This run uses the IHP SG13G2 PDK with a modified .lib file. The gates' delay, capacitance and power values were changed, so the results differ from those of the original IHP SG13G2. The other PDK files (.lef, .gds, wire RC) are unchanged.

--- config.mk ---
export PLATFORM = ihp-sg13g2
export DESIGN_NAME = wbuf_axi_drain
export DESIGN_NICKNAME = d
export VERILOG_FILES = /design/src/rtl/wbuf_axi_drain.sv
export SDC_FILE = /design/constraint.sdc
export NUM_CORES = 1
export LEC_CHECK = 0
export BUFFER_PORTS_ARGS = -buffer_cell sg13g2_buf_2
export CAP_MARGIN = 5
export CORE_UTILIZATION = 40
export DETAILED_ROUTE_END_ITERATION = 10
export HOLD_SLACK_MARGIN = 0.15
export LIB_FILES = /design/modified/sg13g2_stdcell_typ_1p20V_25C.lib
export PLACE_DENSITY = 0.71
export SETUP_SLACK_MARGIN = 0.2
export SYNTH_ARGS = -nofsm -noshare
export SYNTH_HDL_FRONTEND = slang
export SYNTH_SLANG_ARGS = --single-unit
--- constraint.sdc ---
create_clock -name clk -period 1.9 [get_ports clk]
set_clock_uncertainty 0.15 [all_clocks]
set_input_delay 0.095 -clock clk [delete_from_list [all_inputs] [get_ports clk]]
set_output_delay 0.095 -clock clk [all_outputs]
set_load 0.01 [all_outputs]
--- src/rtl/wbuf_axi_drain.sv ---
// Drains the write-buffer FIFO head onto a single-beat AXI4 write (AW/W/B),
// popping the entry only once its B response has been accepted.
module wbuf_axi_drain #(
  parameter int          ADDR_W   = 32,
  parameter int          DATA_W   = 32,
  parameter logic [3:0]  AXI_ID   = 4'd1,
  parameter logic [2:0]  AXI_SIZE = 3'b010
) (
  input  logic                  clk,
  input  logic                  reset,
  input  logic                  fifo_empty,
  input  logic [ADDR_W-1:0]     fifo_addr,
  input  logic [DATA_W-1:0]     fifo_data,
  input  logic [DATA_W/8-1:0]   fifo_strb,
  output logic                  fifo_read,
  output logic [3:0]            awid,
  output logic [ADDR_W-1:0]     awaddr,
  output logic [7:0]            awlen,
  output logic [2:0]            awsize,
  output logic [1:0]            awburst,
  output logic                  awvalid,
  input  logic                  awready,
  output logic [DATA_W-1:0]     wdata,
  output logic [DATA_W/8-1:0]   wstrb,
  output logic                  wlast,
  output logic                  wvalid,
  input  logic                  wready,
  input  logic [3:0]            bid,
  input  logic [1:0]            bresp,
  input  logic                  bvalid,
  output logic                  bready,
  output logic                  idle,
  output logic                  bus_err
);

  localparam int STRB_W = DATA_W / 8;

  typedef enum logic [1:0] {IDLE, SEND, RESP} state_t;

  state_t              state_q, state_d;
  logic                awvalid_q, awvalid_d;
  logic                wvalid_q, wvalid_d;
  logic                bready_q, bready_d;
  logic                aw_done_q, aw_done_d;
  logic                w_done_q, w_done_d;
  logic                bus_err_q, bus_err_d;
  logic [ADDR_W-1:0]   awaddr_q, awaddr_d;
  logic [DATA_W-1:0]   wdata_q, wdata_d;
  logic [STRB_W-1:0]   wstrb_q, wstrb_d;
  logic                aw_fire, w_fire;
  logic                unused_bid;

  always_ff @(posedge clk or posedge reset) begin
    if (reset) begin
      state_q   <= IDLE;
      awvalid_q <= 1'b0;
      wvalid_q  <= 1'b0;
      bready_q  <= 1'b0;
      aw_done_q <= 1'b0;
      w_done_q  <= 1'b0;
      bus_err_q <= 1'b0;
      awaddr_q  <= '0;
      wdata_q   <= '0;
      wstrb_q   <= '0;
    end else begin
      state_q   <= state_d;
      awvalid_q <= awvalid_d;
      wvalid_q  <= wvalid_d;
      bready_q  <= bready_d;
      aw_done_q <= aw_done_d;
      w_done_q  <= w_done_d;
      bus_err_q <= bus_err_d;
      awaddr_q  <= awaddr_d;
      wdata_q   <= wdata_d;
      wstrb_q   <= wstrb_d;
    end
  end

  always_comb begin
    state_d   = state_q;
    awvalid_d = awvalid_q;
    wvalid_d  = wvalid_q;
    bready_d  = bready_q;
    aw_done_d = aw_done_q;
    w_done_d  = w_done_q;
    bus_err_d = bus_err_q;
    awaddr_d  = awaddr_q;
    wdata_d   = wdata_q;
    wstrb_d   = wstrb_q;
    aw_fire   = awvalid_q & awready;
    w_fire    = wvalid_q & wready;
    case (state_q)
      IDLE: begin
        if (!fifo_empty) begin
          awaddr_d  = fifo_addr;
          wdata_d   = fifo_data;
          wstrb_d   = fifo_strb;
          awvalid_d = 1'b1;
          wvalid_d  = 1'b1;
          aw_done_d = 1'b0;
          w_done_d  = 1'b0;
          state_d   = SEND;
        end
      end
      SEND: begin
        // AW and W complete independently; move on once both have handshaked.
        if (aw_fire) begin
          awvalid_d = 1'b0;
          aw_done_d = 1'b1;
        end
        if (w_fire) begin
          wvalid_d = 1'b0;
          w_done_d = 1'b1;
        end
        if (aw_done_d && w_done_d) begin
          bready_d = 1'b1;
          state_d  = RESP;
        end
      end
      RESP: begin
        if (bvalid) begin
          bready_d = 1'b0;
          if (bresp != 2'b00) bus_err_d = 1'b1;
          state_d = IDLE;
        end
      end
      default: state_d = IDLE;
    endcase
  end

  // Pop coincides with the B handshake so the head stays visible until done.
  assign fifo_read  = (state_q == RESP) & bvalid;
  assign idle       = (state_q == IDLE) & fifo_empty;
  assign bus_err    = bus_err_q;
  assign awid       = AXI_ID;
  assign awaddr     = awaddr_q;
  assign awlen      = 8'd0;
  assign awsize     = AXI_SIZE;
  assign awburst    = 2'b01;
  assign awvalid    = awvalid_q;
  assign wdata      = wdata_q;
  assign wstrb      = wstrb_q;
  assign wlast      = 1'b1;
  assign wvalid     = wvalid_q;
  assign bready     = bready_q;
  assign unused_bid = ^bid;

endmodule
--- ihp-sg13g2_excerpts/config.mk ---
# From ihp-sg13g2/config.mk (excerpt)
# The design's config.mk overrides what is set with ?=.
export DONT_USE_CELLS += \
sg13g2_lgcp_1 \
sg13g2_sighold \
sg13g2_slgcp_1 \
sg13g2_dfrbp_2
export MIN_ROUTING_LAYER    ?= Metal2
export MAX_ROUTING_LAYER    ?= Metal5
--- ihp-sg13g2_excerpts/tech.lef ---
# From ihp-sg13g2/lef/sg13g2_tech.lef (excerpt)
LAYER Metal2
  TYPE ROUTING ;
  DIRECTION VERTICAL ;
  PITCH 0.48 ;
  WIDTH 0.20 ;
END Metal2
LAYER Metal3
  TYPE ROUTING ;
  DIRECTION HORIZONTAL ;
  PITCH 0.42 ;
  WIDTH 0.20 ;
END Metal3
LAYER Metal4
  TYPE ROUTING ;
  DIRECTION VERTICAL ;
  PITCH 0.48 ;
  WIDTH 0.20 ;
END Metal4
LAYER Metal5
  TYPE ROUTING ;
  DIRECTION HORIZONTAL ;
  PITCH 0.42 ;
  WIDTH 0.20 ;
END Metal5
# From ihp-sg13g2/lef/sg13g2_stdcell.lef (excerpt)
SITE CoreSite
  CLASS CORE ;
  SIZE 0.48 BY 3.78 ;
END CoreSite
--- ihp-sg13g2_excerpts/setRC.tcl ---
# From ihp-sg13g2/setRC.tcl (excerpt)
# Resistance in kohm and capacitance in pF, per um of wire. Final timing uses extracted values instead.
set_layer_rc -layer Metal2 -resistance 2.53519E-03 -capacitance 1.69121E-04
set_layer_rc -layer Metal3 -resistance 1.54329E-03 -capacitance 1.82832E-04
set_layer_rc -layer Metal4 -resistance 6.31424E-04 -capacitance 1.66454E-04
set_layer_rc -layer Metal5 -resistance 6.84051E-04 -capacitance 8.57431E-05
set_wire_rc -signal -resistance 2.07259E-03 -capacitance 1.73072E-04
set_wire_rc -clock -resistance 2.48603E-03 -capacitance 1.44812E-04
--- ihp-sg13g2_excerpts/modified/cells.lib ---
/* modified .lib (not the original values) */
/* Excerpt of the modified library that the flow read. Cells: for some kinds of gate, the type with
   the most instances after synthesis of the first run. It also covers part of the worst setup path
   after layout of the first run. Delay tables are given for some arcs of that path, cut to the rows
   and columns near its slews and loads. Of an arc's conditions, only those that set its delay on
   the path are kept. The other tables are samples, cut to their first index points. Other cells,
   attributes and tables are omitted. */
/* /design/modified/sg13g2_stdcell_typ_1p20V_25C.lib (modified) */
library (sg13g2_stdcell_typ_1p20V_25C) {
  delay_model : table_lookup;
  capacitive_load_unit (1,pf);
  leakage_power_unit : "1pW";
  time_unit : "1ns";
  voltage_unit : "1V";
  input_threshold_pct_fall : 50;
  input_threshold_pct_rise : 50;
  nom_voltage : 1.2;
  output_threshold_pct_fall : 50;
  output_threshold_pct_rise : 50;
  slew_lower_threshold_pct_fall : 20;
  slew_lower_threshold_pct_rise : 20;
  slew_upper_threshold_pct_fall : 80;
  slew_upper_threshold_pct_rise : 80;
  power_lut_template (POWER_7x7ds1) {
    variable_1 : input_transition_time;
    variable_2 : total_output_net_capacitance;
  }
  lu_table_template (TIMING_DELAY_7x7ds1) {
    variable_1 : input_net_transition;
    variable_2 : total_output_net_capacitance;
  }
  power_lut_template (passive_POWER_7x1ds1) {
    variable_1 : input_transition_time;
  }
  cell (sg13g2_a21oi_1) {
    area : 9.072;
    cell_leakage_power : 99.595;
    pin (Y) {
      direction : "output";
      function : "!((A1*A2)+B1)";
      timing () {
        related_pin : "A1";
        timing_sense : negative_unate;
        timing_type : combinational;
        cell_rise (TIMING_DELAY_7x7ds1) {
          index_1 ("0.0186, 0.0966");
          index_2 ("0.001, 0.0234, 0.039");
          values ( \
            "0.0342444, 0.130453, 0.196177", \
            "0.0530329, 0.154148, 0.220182" \
          );
        }
      }
    }
    pin (A1) {
      direction : "input";
      capacitance : 0.00304406;
    }
    pin (A2) {
      direction : "input";
      capacitance : 0.00307998;
    }
    pin (B1) {
      direction : "input";
      capacitance : 0.00290707;
    }
  }
  cell (sg13g2_buf_1) {
    area : 7.2576;
    cell_leakage_power : 153.341;
    pin (X) {
      direction : "output";
      function : "A";
      timing () {
        related_pin : "A";
        timing_sense : positive_unate;
        timing_type : combinational;
        cell_rise (TIMING_DELAY_7x7ds1) {
          index_1 ("0.0186, 0.0966, 0.174, 0.3294");
          index_2 ("0.0234, 0.039, 0.0648, 0.108");
          values ( \
            "0.10263, 0.141413, 0.205429, 0.312362", \
            "0.132813, 0.171659, 0.235574, 0.342671", \
            "0.151993, 0.190765, 0.254788, 0.361742", \
            "0.180407, 0.219106, 0.282839, 0.389668" \
          );
        }
      }
      internal_power () {
        related_pin : "A";
        rise_power (POWER_7x7ds1) {
          index_1 ("0.0186, 0.0966, 0.174");
          index_2 ("0.001, 0.0234");
          values ( \
            "0.00382866, 0.00410336", \
            "0.00364684, 0.003872", \
            "0.0036723, 0.00383747" \
          );
        }
      }
    }
    pin (A) {
      direction : "input";
      capacitance : 0.00221812;
    }
  }
  cell (sg13g2_dfrbpq_1) {
    area : 48.9888;
    cell_leakage_power : 689.197;
    pin (Q) {
      direction : "output";
      function : "IQ";
      timing () {
        related_pin : "CLK";
        timing_sense : non_unate;
        timing_type : rising_edge;
        cell_fall (TIMING_DELAY_7x7ds1) {
          index_1 ("0.0186, 0.0966, 0.174");
          index_2 ("0.001, 0.0234, 0.039, 0.0648");
          values ( \
            "0.155828, 0.211209, 0.246168, 0.303868", \
            "0.193813, 0.249322, 0.284419, 0.342088", \
            "0.219349, 0.274828, 0.309887, 0.367538" \
          );
        }
      }
    }
    pin (CLK) {
      direction : "input";
      capacitance : 0.00282507;
      internal_power () {
        rise_power (passive_POWER_7x1ds1) {
          index_1 ("0.0186, 0.0966");
          values ( \
            "0.00806416, 0.00778216" \
          );
        }
      }
    }
    pin (D) {
      direction : "input";
      capacitance : 0.00144801;
    }
    pin (RESET_B) {
      direction : "input";
      capacitance : 0.00518839;
    }
    ff (IQ,IQN) {
      clear : "RESET_B'";
      clocked_on : "CLK";
      next_state : "D";
    }
  }
  cell (sg13g2_dlygate4sd3_1) {
    area : 16.3296;
    pin (X) {
      direction : "output";
      function : "A";
      timing () {
        related_pin : "A";
        timing_sense : positive_unate;
        timing_type : combinational;
        cell_fall (TIMING_DELAY_7x7ds1) {
          index_1 ("0.0186, 0.0966, 0.174");
          index_2 ("0.001, 0.0234");
          values ( \
            "0.319448, 0.388976", \
            "0.357847, 0.427354", \
            "0.390014, 0.459577" \
          );
        }
      }
    }
    pin (A) {
      direction : "input";
      capacitance : 0.00147171;
    }
  }
  cell (sg13g2_inv_1) {
    area : 5.4432;
    cell_leakage_power : 42.2121;
    pin (Y) {
      direction : "output";
      function : "!(A)";
      timing () {
        related_pin : "A";
        timing_sense : negative_unate;
        timing_type : combinational;
        cell_rise (TIMING_DELAY_7x7ds1) {
          index_1 ("0.0186, 0.0966");
          index_2 ("0.001, 0.0234");
          values ( \
            "0.0137783, 0.0568809", \
            "0.0266884, 0.0853439" \
          );
        }
      }
    }
    pin (A) {
      direction : "input";
      capacitance : 0.00332624;
    }
  }
  cell (sg13g2_mux2_1) {
    area : 18.144;
    cell_leakage_power : 256.193;
    pin (X) {
      direction : "output";
      function : "(!S*A0)+(S*A1)";
      timing () {
        related_pin : "S";
        timing_sense : negative_unate;
        timing_type : combinational;
        when : "(A0 * !A1)";
        cell_fall (TIMING_DELAY_7x7ds1) {
          index_1 ("0.174, 0.3294, 0.6408");
          index_2 ("0.001, 0.0234, 0.039");
          values ( \
            "0.162343, 0.217689, 0.248263", \
            "0.187977, 0.243401, 0.273891", \
            "0.22547, 0.280914, 0.311485" \
          );
        }
      }
      internal_power () {
        related_pin : "S";
        rise_power (POWER_7x7ds1) {
          index_1 ("0.0186, 0.0966, 0.174");
          index_2 ("0.001, 0.0234");
          values ( \
            "0.00644451, 0.00671473", \
            "0.00637966, 0.00663618", \
            "0.0063575, 0.00656376" \
          );
        }
      }
    }
    pin (A0) {
      direction : "input";
      capacitance : 0.00308641;
    }
    pin (A1) {
      direction : "input";
      capacitance : 0.00320192;
    }
    pin (S) {
      direction : "input";
      capacitance : 0.00560584;
    }
  }
  cell (sg13g2_nand2b_1) {
    area : 9.072;
    cell_leakage_power : 149.197;
    pin (Y) {
      direction : "output";
      function : "!(!A_N*B)";
      timing () {
        related_pin : "A_N";
        timing_sense : positive_unate;
        timing_type : combinational;
        cell_rise (TIMING_DELAY_7x7ds1) {
          index_1 ("0.0186, 0.0966, 0.174");
          index_2 ("0.001, 0.0234, 0.039");
          values ( \
            "0.0354211, 0.0799428, 0.109537", \
            "0.0580999, 0.10301, 0.132731", \
            "0.072403, 0.117724, 0.147398" \
          );
        }
      }
    }
    pin (A_N) {
      direction : "input";
      capacitance : 0.00233187;
    }
    pin (B) {
      direction : "input";
      capacitance : 0.00314638;
    }
  }
  cell (sg13g2_nor2b_1) {
    area : 9.072;
    cell_leakage_power : 132.863;
    pin (Y) {
      direction : "output";
      function : "!(A+!B_N)";
    }
    pin (A) {
      direction : "input";
      capacitance : 0.00271884;
    }
    pin (B_N) {
      direction : "input";
      capacitance : 0.00210731;
    }
  }
  cell (sg13g2_nor3_2) {
    area : 16.3296;
    pin (Y) {
      direction : "output";
      function : "!(A+B+C)";
      timing () {
        related_pin : "A";
        timing_sense : negative_unate;
        timing_type : combinational;
        cell_rise (TIMING_DELAY_7x7ds1) {
          index_1 ("0.0966, 0.174");
          index_2 ("0.001, 0.0468");
          values ( \
            "0.0939415, 0.298852", \
            "0.108677, 0.320372" \
          );
        }
      }
    }
    pin (A) {
      direction : "input";
      capacitance : 0.00535651;
    }
    pin (B) {
      direction : "input";
      capacitance : 0.00534917;
    }
    pin (C) {
      direction : "input";
      capacitance : 0.00518182;
    }
  }
  cell (sg13g2_o21ai_1) {
    area : 9.072;
    cell_leakage_power : 97.5128;
    pin (Y) {
      direction : "output";
      function : "!((A1+A2)*B1)";
      timing () {
        related_pin : "A1";
        timing_sense : negative_unate;
        timing_type : combinational;
        cell_rise (TIMING_DELAY_7x7ds1) {
          index_1 ("0.0186, 0.0966, 0.174");
          index_2 ("0.001, 0.0234, 0.039");
          values ( \
            "0.0454522, 0.152066, 0.225069", \
            "0.0648368, 0.174102, 0.247297", \
            "0.0774411, 0.19296, 0.266423" \
          );
        }
      }
    }
    pin (A1) {
      direction : "input";
      capacitance : 0.00438302;
    }
    pin (A2) {
      direction : "input";
      capacitance : 0.00434278;
    }
    pin (B1) {
      direction : "input";
      capacitance : 0.00417252;
    }
  }
  cell (sg13g2_or2_1) {
    area : 9.072;
    cell_leakage_power : 90.767;
    pin (X) {
      direction : "output";
      function : "(A+B)";
      timing () {
        related_pin : "A";
        timing_sense : positive_unate;
        timing_type : combinational;
        cell_rise (TIMING_DELAY_7x7ds1) {
          index_1 ("0.0186, 0.0966, 0.174");
          index_2 ("0.001, 0.0234");
          values ( \
            "0.0467844, 0.101543", \
            "0.0776302, 0.132823", \
            "0.0975225, 0.153437" \
          );
        }
      }
    }
    pin (A) {
      direction : "input";
      capacitance : 0.002765;
    }
    pin (B) {
      direction : "input";
      capacitance : 0.00257277;
    }
  }
  cell (sg13g2_tiehi) {
    area : 7.2576;
    cell_leakage_power : 60.9694;
    pin (L_HI) {
      direction : "output";
      function : "1";
    }
  }
}
The following results are with the modified .lib, not the original.
# [Use of the excerpt's cells after synthesis of the first run]
[synth_cells_by_type] lib_cell="dfrbpq_1" count=76 area_um2=3723.1
[synth_cells_by_type] lib_cell="mux2_1" count=59 area_um2=1070.5
[synth_cells_by_type] lib_cell="buf_1" count=18 area_um2=130.6
[synth_cells_by_type] lib_cell="inv_1" count=7 area_um2=38.1
[synth_cells_by_type] lib_cell="a21oi_1" count=6 area_um2=54.4
[synth_cells_by_type] lib_cell="nor2b_1" count=4 area_um2=36.3
[synth_cells_by_type] lib_cell="o21ai_1" count=3 area_um2=27.2
[synth_cells_by_type] lib_cell="nand2b_1" count=2 area_um2=18.1
[synth_cells_by_type] lib_cell="or2_1" count=2 area_um2=18.1
[synth_cells_by_type] lib_cell="nor3_2" count=1 area_um2=16.3
[synth_cells_by_type] lib_cell="tiehi" count=1 area_um2=7.3
[synth_cells_by_type] lib_cell="types not in the excerpt (9)" count=28 area_um2=509.8
[synth_cells_by_type] lib_cell="total" count=207 area_um2=5650.0

# [Slew, load and delay along the final worst setup path of the first run]
# With extracted wires. A load is pins plus wire; the timer also models wire resistance, so a delay can differ from the table's value at that load.
[layout_path_start] kind="register -> register" launch_clock_arrival_ns=0.2842
[layout_arcs] lib_cell="dfrbpq_1" arc="CLK to Q" edges="rise to fall" input_wire_delay_ns=0.0000 in_slew_ns=0.0280 fanout=8 output_load_pF=0.0377 arc_delay_ns=0.2476
[layout_arcs] lib_cell="nor3_2" arc="A to Y" edges="fall to rise" input_wire_delay_ns=0.0003 in_slew_ns=0.1217 fanout=4 output_load_pF=0.0177 arc_delay_ns=0.1741
[layout_arcs] lib_cell="buf_1" arc="A to X" edges="rise to rise" input_wire_delay_ns=0.0003 in_slew_ns=0.1436 fanout=8 output_load_pF=0.0509 arc_delay_ns=0.2124
[layout_arcs] lib_cell="mux2_1" arc="S to X" edges="rise to fall" input_wire_delay_ns=0.0005 in_slew_ns=0.1888 fanout=1 output_load_pF=0.0032 arc_delay_ns=0.1701
[layout_arcs] lib_cell="dlygate4sd3_1" arc="A to X" edges="fall to fall" input_wire_delay_ns=0.0000 in_slew_ns=0.0297 fanout=1 output_load_pF=0.0041 arc_delay_ns=0.3346
[layout_capture] arrival_time_ns=1.4243 required_ns=1.9166 path_slack_ns=0.4923

The following results are with the modified .lib, not the original.
==> impl.org, run 1 <==
** GRT
- GRT Total Usage :: 0.0842
- Via count of the first global-routing pass :: 2723
- Number of antenna violations at the first check in global routing :: 0
- After global routing the overflow that remains totals 0.
- The first global-routing pass estimated approximately 22000 um of wire.
- Entering global routing, the biggest net connects 17 pins.

** Route
- The routed layout has 2701 vias.
- Mean number of vias per cell :: 5.10
- Detail-routed net length per standard cell :: 29.9 um
- Routed signal wires occupy layers up through Metal5.
- For this run, design rule violations remaining after detail routing come to 0.
- The routed design uses about 77 um of Metal4 wire.
- In the detailed route, the total length drawn on Metal3 is 6440 um.
- Detailed Route Iter0 Violations :: 129
- Routed wire length :: 15900 um
- Detailed-routing iteration count for the pre-antenna-repair pass :: 4
- Post-route Metal2 wirelength :: 9340 um
- In this run the remaining antenna-violating nets after routing total 0.

** Clock network
- Post CTS Setup Buffer Count :: 0
- Master cell of the clock root buffer :: sg13g2_buf_4
- The clock net in this run drives a total of 76 sinks.
- Source-to-sink clock delay at the later pin of the worst-skew pair :: 0.29 ns
- Clock tree from TritonCTS :: built
- Clock-pin slew on the worst setup and hold paths :: 0.03 ns
- CTS H-tree depth :: 4
- Max Buffers Root-to-Sink :: 2
- TritonCTS Buffers :: 17

** Pwr
- Internal power comes to 3.77 mW.
- Across the VDD grid, the largest voltage drop is 5250 uV.
- Pwr/cell area :: between 500 and 600 mW/mm^2
- Clock share of power :: 0.158
- Of the total power, the share spent switching nets is 0.297.
- The analysis attributes to cell leakage a power of approximately 440 nW.
- Portion of total power attributed to sequential cells :: 0.502
- Summed over all nets, the switching power comes to ~1.6 mW.
- Share of total power in combinational logic :: 0.340

** Finish
- In the layout the commonest cells are sg13g2_buf_2, sg13g2_dlygate4sd3_1, sg13g2_dfrbpq_1.
- Most common cell after layout, fill and taps aside :: sg13g2_buf_2
- For this run, the post-layout net count is about 600.
- Inserted Diodes :: 0
- Of the cells placed in the final design, the portion with a size suffix greater than 1 is 0.334.
- Compared with the post-synthesis result, the final layout area differs by 70.0%.

** Timing
- Measured against its own limit, the worst slew margin works out to 0.910.
- Portion of the clock cycle consumed by the worst path in the final layout :: 0.741
- Summed over all failing endpoints, the final setup total negative slack is 0 ns.
- The number of max-fanout violations in the final report was 1.
- Max-slew violation total from the final report :: 0
- Based on the critical path, the design can be clocked at up to 0.710 GHz.
- Final setup margin :: 0.492 ns
- Setup violations remaining at the end of the flow were counted as 0.
- Transition time of the tightest slew-check pin :: 0.225 ns
- Count of endpoints failing hold in the final timing report :: 0
- Shortest clock period the worst path allows after layout :: 1.41 ns
- Unrepaired setup endpoints after global routing :: no

** Critical path
- Max incr delay on CP :: 0.33 ns
- Classification of the worst setup path :: reg -> reg
- The worst setup path is launched from a register.
- Category of the worst setup path capture point :: register
- Top fanout value on the critical path :: 8
- For the worst setup path, the data arrival time is 1.42 ns.
- The worst register-to-register path begins at state_q[0].
- The slowest stage of the critical path belongs to the cell sg13g2_dlygate4sd3_1.
- Worst Setup SP :: state_q[0]
- Cell Chain, Critical Path :: nor3_2, buf_1, mux2_1, dlygate4sd3_1
- Required time at the endpoint of the critical path :: 1.92 ns

** Floorplanning
- Pin placement for this block handled 172 I/O pins.
- Die footprint :: between 0.02 and 0.025 mm^2
- The floorplan has 31 rows.
- Die extent in x :: roughly 150 um
- Initial core utilization :: 0.407
- Die Ht :: roughly 150 um
- In this run the standard cell core region covers between 0.01 and 0.015 mm^2.
- Number of well taps :: 0

** Logic synthesis
- Largest cells by area after synthesis :: sg13g2_dfrbpq_1, sg13g2_mux2_1, sg13g2_mux2_2
- The post-synthesis compound-gate area fraction was 0.0209.
- Each instance of the synthesized netlist takes up on average roughly 27 um^2.
- Portion of the post-synthesis area used by sequential elements :: 0.659
- Of the total synthesized cell area, the portion taken by AND, OR, NAND and NOR gates is 0.0254.
- Syn Inst Count :: 207
- After synthesis, the largest family of logic cells by area is multiplexers.
- Of the post-synthesis cell area, the dominant cell type holds 0.659.
- Unique cell type count in the Yosys netlist :: 20
- After synthesis the cells add up to 0.00565 mm^2.
- For this run, the number of Yosys warnings is 1.
- Cell taking the most area after synthesis :: sg13g2_dfrbpq_1
- XOR/XNOR share of the synthesized area :: 0
- Measured against the total synthesized area, the mux share comes to 0.221.
- The synthesized design contains 76 register bits.

** Outcome
- The checks that failed: fanout limit.
- The run finished, with violations left.

** Hold path
- The min-delay analysis places its worst path in the category reg -> reg.
- Origin of the worst min-delay path :: aw_done_q

** Place
- At the end of routability-driven placement, the weighted congestion stood at 0.543.
- Number of port buffers :: between 100 and 150
- Post-detail-place hpwl :: slightly below 10000 um
- Worst slack, placed :: 0.599 ns

** Run
- Max Cap Viol :: 0
==> power groups by stage <==
stage	clock, mW	sequential (mW)	combinational [mW]
final	0.849	2.69	1.82
after global routing	0.940	2.75	1.98
after CTS	0.861	2.67	1.69
after detailed placement	0	2.68	1.45
after global placement	0	2.64	1.43
after floorplan	0	2.77	0.743
==> critical path, delay by kind of cell (launching register included) <==
family | cells | cell delay, ns
DFF | 1 | 0.25
and+or+nand+nor | 1 | 0.17
buffers and inverters | 2 | 0.54
muxes | 1 | 0.17
==> routing by layer <==
| layer | vias to the layer above | GRT usage |
|---|---|---|
| Metal5 | - | 0 |
| Metal4 | 2 | 0 |
| Metal3 | 28 | 0.121 |
| Metal2 | 1292 | 0.229 |
| Metal1 | 1379 | - |
==> cell families (layout without fill, tap and decap cells) <==
logic type      after synthesis  in the layout
flops                        76             76
mux                          68             68
buf+inv                      33            340
simple gates                 16             16
compound gates               12             12
other cells                   2             18
==> path summary, 6_finish.rpt <==
path	cells after the start	to	slack (ns)
setup / recovery	4	wdata[24]	0.49
max in group asynchronous	5	wdata[11]	0.84
setup reg to reg	4	wdata[24]	0.49
hold / removal	2	aw_done_q	0.14
min in group asynchronous	3	awaddr[15]	0.25
hold reg to reg	2	aw_done_q	0.14
==> what timing repair did <==
action,4_1_cts,5_1_grt
resized for setup,0,0
endpoints found under the hold margin,99,48
hold buffers,101,37
==> sequential cells by signal (all words and copies together) (netlist names) <==
name       flops
awvalid        1
bready         1
w_done_q       1
aw_done_q      1
wdata         32
bus_err        1
awaddr        32
state_q        2
wvalid         1
wstrb          4
==> cell usage after synthesis <==
cell type / instances
sg13g2_or2_1: 2
sg13g2_buf_16: 2
sg13g2_o21ai_1: 3
sg13g2_nor3_1: 2
sg13g2_mux2_2: 9
sg13g2_nand2_1: 1
sg13g2_nor3_2: 1
sg13g2_nor2_1: 4
sg13g2_buf_8: 6
sg13g2_a22oi_1: 1
sg13g2_a21o_1: 2
sg13g2_a21oi_1: 6
sg13g2_mux2_1: 59
sg13g2_nor2b_1: 4
sg13g2_dfrbpq_1: 76
sg13g2_nand2b_1: 2
sg13g2_tielo: 1
sg13g2_buf_1: 18
sg13g2_inv_1: 7
sg13g2_tiehi: 1
==> layout make-up <==
cell class / instances / area (um^2)
clock buffers: 17 / 392
clock inverters: 4 / 21.8
fillers: 561 / 4290
inverters: 7 / 38.1
multi-input cells: 96 / 1510
flip-flops and latches: 76 / 3720
tie cells: 18 / 131
repair buffers: 312 / 3790
==> per-stage QoR <==
stage | hold slack, ns | instance area, um^2 | power, mW | utilization | cells
floorplan | 0.0484 | 5770 | 3.52 | - | 223
global placement | 0.100 | 6940 | 4.08 | 0.499 | 371
detailed placement | 0.112 | 6940 | 4.13 | 0.499 | 371
CTS | -0.170 | 9000 | 5.22 | 0.648 | 493
global route | 0.157 | 9610 | 5.67 | 0.691 | 530
finish | 0.144 | 9610 | 5.36 | 0.691 | 530
(Power assumes the default switching activity.)
==> run 2, diff against run 1 <==
==> constraint.sdc (replaced) <==
create_clock -name clk -period 1.4 [get_ports clk]
set_clock_uncertainty 0.15 [all_clocks]
set_input_delay 0.07 -clock clk [delete_from_list [all_inputs] [get_ports clk]]
set_output_delay 0.07 -clock clk [all_outputs]
set_load 0.01 [all_outputs]
The following results are with the modified .lib, not the original.
==> impl.org, run 2 (synthesis gave the netlist of run 1 again) <==
** Outcome
- Outcome: complete, but fails checks (unchanged).
- Failing checks: fanout limit (unchanged).

** Critical path
- Cell Chain, Critical Path: dlygate4sd3_1, buf_2, dlygate4sd3_1, nor2_1, dlygate4sd3_1, o21ai_1 (was nor3_2, buf_1, mux2_1, dlygate4sd3_1).
- R2r worst-path depth :: 5 (was 4)
- The cell family contributing the most delay on the critical path was buffers and inverters (unchanged).
- Critical Path Sink :: bus_err (was wdata[24])
- Critical-path cell with the highest stage delay :: sg13g2_dlygate4sd3_1 (unchanged)
- Classification of the worst setup path :: in -> reg (was reg -> reg)
- The element type at the critical path start is an input port (was register).
- The kind of capture point of the worst setup path is a register (unchanged).
- Worst Setup SP :: bresp[1] (was state_q[0])
- End of the worst register-to-register path :: wdata[21] (was wdata[24])
- Required time at the endpoint of the critical path :: 1.43 ns (was 1.92 ns)
- The setup slack of the most critical reg-to-reg path came to 0.23 ns (was 0.49 ns).
- The maximum fanout along the worst path was 1 (was 8).
- The arrival time at the worst endpoint was 1.24 ns (was 1.42 ns).
- The most numerous cell type found on the critical path is sg13g2_dlygate4sd3_1.
- CP Buf/Inv Count :: 4 (was 2)
- The stage delay of the slowest cell on the critical path was 0.35 ns (was 0.33 ns).
- The worst reg2reg path startpoint is state_q[1] (was state_q[0]).
- Number of gates on the worst path with buffers counted :: 6 (was 4)

** Timing
- Final hold slack :: 0.137 ns (was 0.144 ns)
- Max Fclk :: about 0.8 GHz
- Unrepaired setup endpoints after global routing :: no (unchanged)
- The number of endpoints failing setup at the final stage was 0 (unchanged).
- The worst path in the final design needs a cycle of between 1 and 1.5 ns, including I/O delays and setup.
- Final setup margin :: 0.184 ns (was 0.492 ns)
- The headroom to the max-slew limit came to 0.900 (was 0.910).
- The number of max-slew violations in the final report came to 0 (unchanged).
- Dividing the final minimum period by the clock period gives 0.868.
- Pins over their fanout limit :: 1 (unchanged)
- The number of hold violations in the final report was 0 (unchanged).
- The transition time of the tightest slew-check pin was 0.251 ns (was 0.225 ns).
- The summed negative setup slack over all endpoints came to 0 ns (unchanged).

** Route
- The violation count after the first detailed-routing iteration came to 183 (was 129).
- The total via count after detailed routing came to 2880 (was 2701).
- The number of iterations in the first detailed-routing pass is 4 (unchanged).
- The overall routed net length came to 17600 um (was 15900 um).
- The DRC violations left is 0 (unchanged).
- The mean routed wirelength per cell was 32.4 um (was 29.9 um).
- The count of antenna-violating nets left after detailed routing is 0 (unchanged).
- Mean number of vias per cell :: 5.31 (was 5.10)

** Clock network
- CTS H-tree depth :: 4 (unchanged)
- Master cell of the clock root buffer :: sg13g2_buf_4 (unchanged)
- Clock tree from TritonCTS :: built (unchanged)
- Max Buffers Root-to-Sink :: 2 (unchanged)
- Post CTS Setup Buffer Count :: 0 (unchanged)
- Clock tree sinks :: 76 (unchanged)
- The number of clock buffers inserted by TritonCTS came to 17 (unchanged).
- The clock-pin slew on the worst setup and hold paths was 0.03 ns (about the same).
- The clock latency on the worst-skew pair came to 0.29 ns (about the same).

** Hold path
- The worst min-delay path category is reg -> reg (unchanged).

** GRT
- Residual overflow from global routing :: 0 (unchanged)
- The first-pass GRT wire length is 22100 um (was 21700 um).
- GRT Total Usage :: 0.0864 (was 0.0842)
- The number of antenna violations at the first check in global routing came to 0 (unchanged).
- The pin count of the biggest net entering global routing was 17 (unchanged).
- The number of global-route vias before repair is 2791 (was 2723).

** Finish
- The share of layout cells above drive strength 1 is 0.347 (was 0.334).
- Most frequent cells in the layout: sg13g2_buf_2, sg13g2_dlygate4sd3_1, sg13g2_dfrbpq_1 (unchanged).
- The number of nets in the finished design came to 620 (was 608).
- The number of inserted diodes was 0 (unchanged).
- Most common cell after layout, fill and taps aside :: sg13g2_buf_2 (unchanged)
- Layout area overhead :: 74.0% (was 70.0%)

** Pwr
- Worst IR Drop VDD :: 8120 uV (was 5250 uV)
- The total leakage power is 441 nW (about the same).
- Pwr/cell area :: 734 mW/mm^2 (was 558 mW/mm^2)

** Floorplanning
- The die area is 0.0237 mm^2 (unchanged).
- The well-tap cell count came to 0 (unchanged).
- The effective utilization at floorplan came to 0.407 (unchanged).
- Io pins :: 172 (unchanged)
- Std-Cell Rows :: 31 (unchanged)
- The die boundary height is 154 um (unchanged).
- The core area was 0.0139 mm^2 (unchanged).
- The horizontal die dimension was 154 um (unchanged).

** Place
- Number of port buffers :: 149 (unchanged)
- The detailed placer's ending HPWL came to 9410 um (was 9750 um).
- The final weighted congestion in routability-driven placement is 0.533 (was 0.543).
- The pre-CTS setup slack is 0.219 ns (was 0.599 ns).

** Run
- The max-capacitance violation count was 0 (unchanged).
-- run 2: changes by cell type in the layout (fill, tap and decap cells not counted) --
| cell | before | now |
|---|---|---|
| sg13g2_buf_4 | 1 | 2 |
| sg13g2_inv_2 | 0 | 1 |
| sg13g2_buf_2 | 150 | 158 |
| sg13g2_dlygate4sd3_1 | 138 | 149 |
| sg13g2_inv_1 | 11 | 10 |
| sg13g2_buf_8 | 16 | 17 |
| sg13g2_buf_1 | 24 | 15 |
-- run 2: final cells by class --
class	instances	area, um^2
Clock inverter	4	21.8
Clock buffer	17	392
Fill cell	518	4060
Inverter	7	39.9
Timing Repair Buffer	324	4010
Sequential cell	76	3720
Multi-Input combinational cell	96	1510
Tie cell	18	131
-- run 2: metrics by stage --
stage                     total power, mW  cells   util  area, um^2
after global routing                 7.60    542  0.708        9830
after detailed placement             5.61    372  0.502        6980
after CTS                            6.92    495  0.652        9060
final                                7.21    542  0.708        9830
after global placement               5.57    372  0.502        6980
after floorplan                      4.77    223      -        5770
-- run 2: power breakdown --
| group | internal, mW | switching, mW |
|---|---|---|
| Clock | 0.581 | 0.621 |
| Sequential | 3.22 | 0.439 |
| Combinational | 1.16 | 1.19 |
-- run 2: worst min-delay path by stage --
stage	to	cells after the start	start	slack, ns
final	w_done_q	2	w_done_q	0.14
after global routing	awaddr[29]	3	reset	0.15
after CTS	bus_err	3	bresp[1]	-0.21
after detailed placement	bus_err	3	bvalid	0.09
after global placement	bus_err	3	bvalid	0.09
after floorplan	bus_err	2	bvalid	0.02
-- run 2: what timing repair did --
action | in CTS | in global routing
hold buffers | 102 | 47
resized for setup | 0 | 3
endpoints found under the setup margin | 0 | 12
endpoints found under the hold margin | 97 | 73
-- run 2: per-layer routing --
metal	vias to the layer above	wire, um	global-route usage
Metal5	-	0	0
Metal4	0	460	0.00270
Metal3	75	7080	0.126
Metal2	1399	10000	0.229
Metal1	1406	-	-
-- run 2: worst min-delay path, delay by kind of cell (launching register included) --
family,cells,cell delay (ns)
DFF,1,0.18
AOI/OAI and AO/OA,1,0.04
and+or+nand+nor,1,0.03
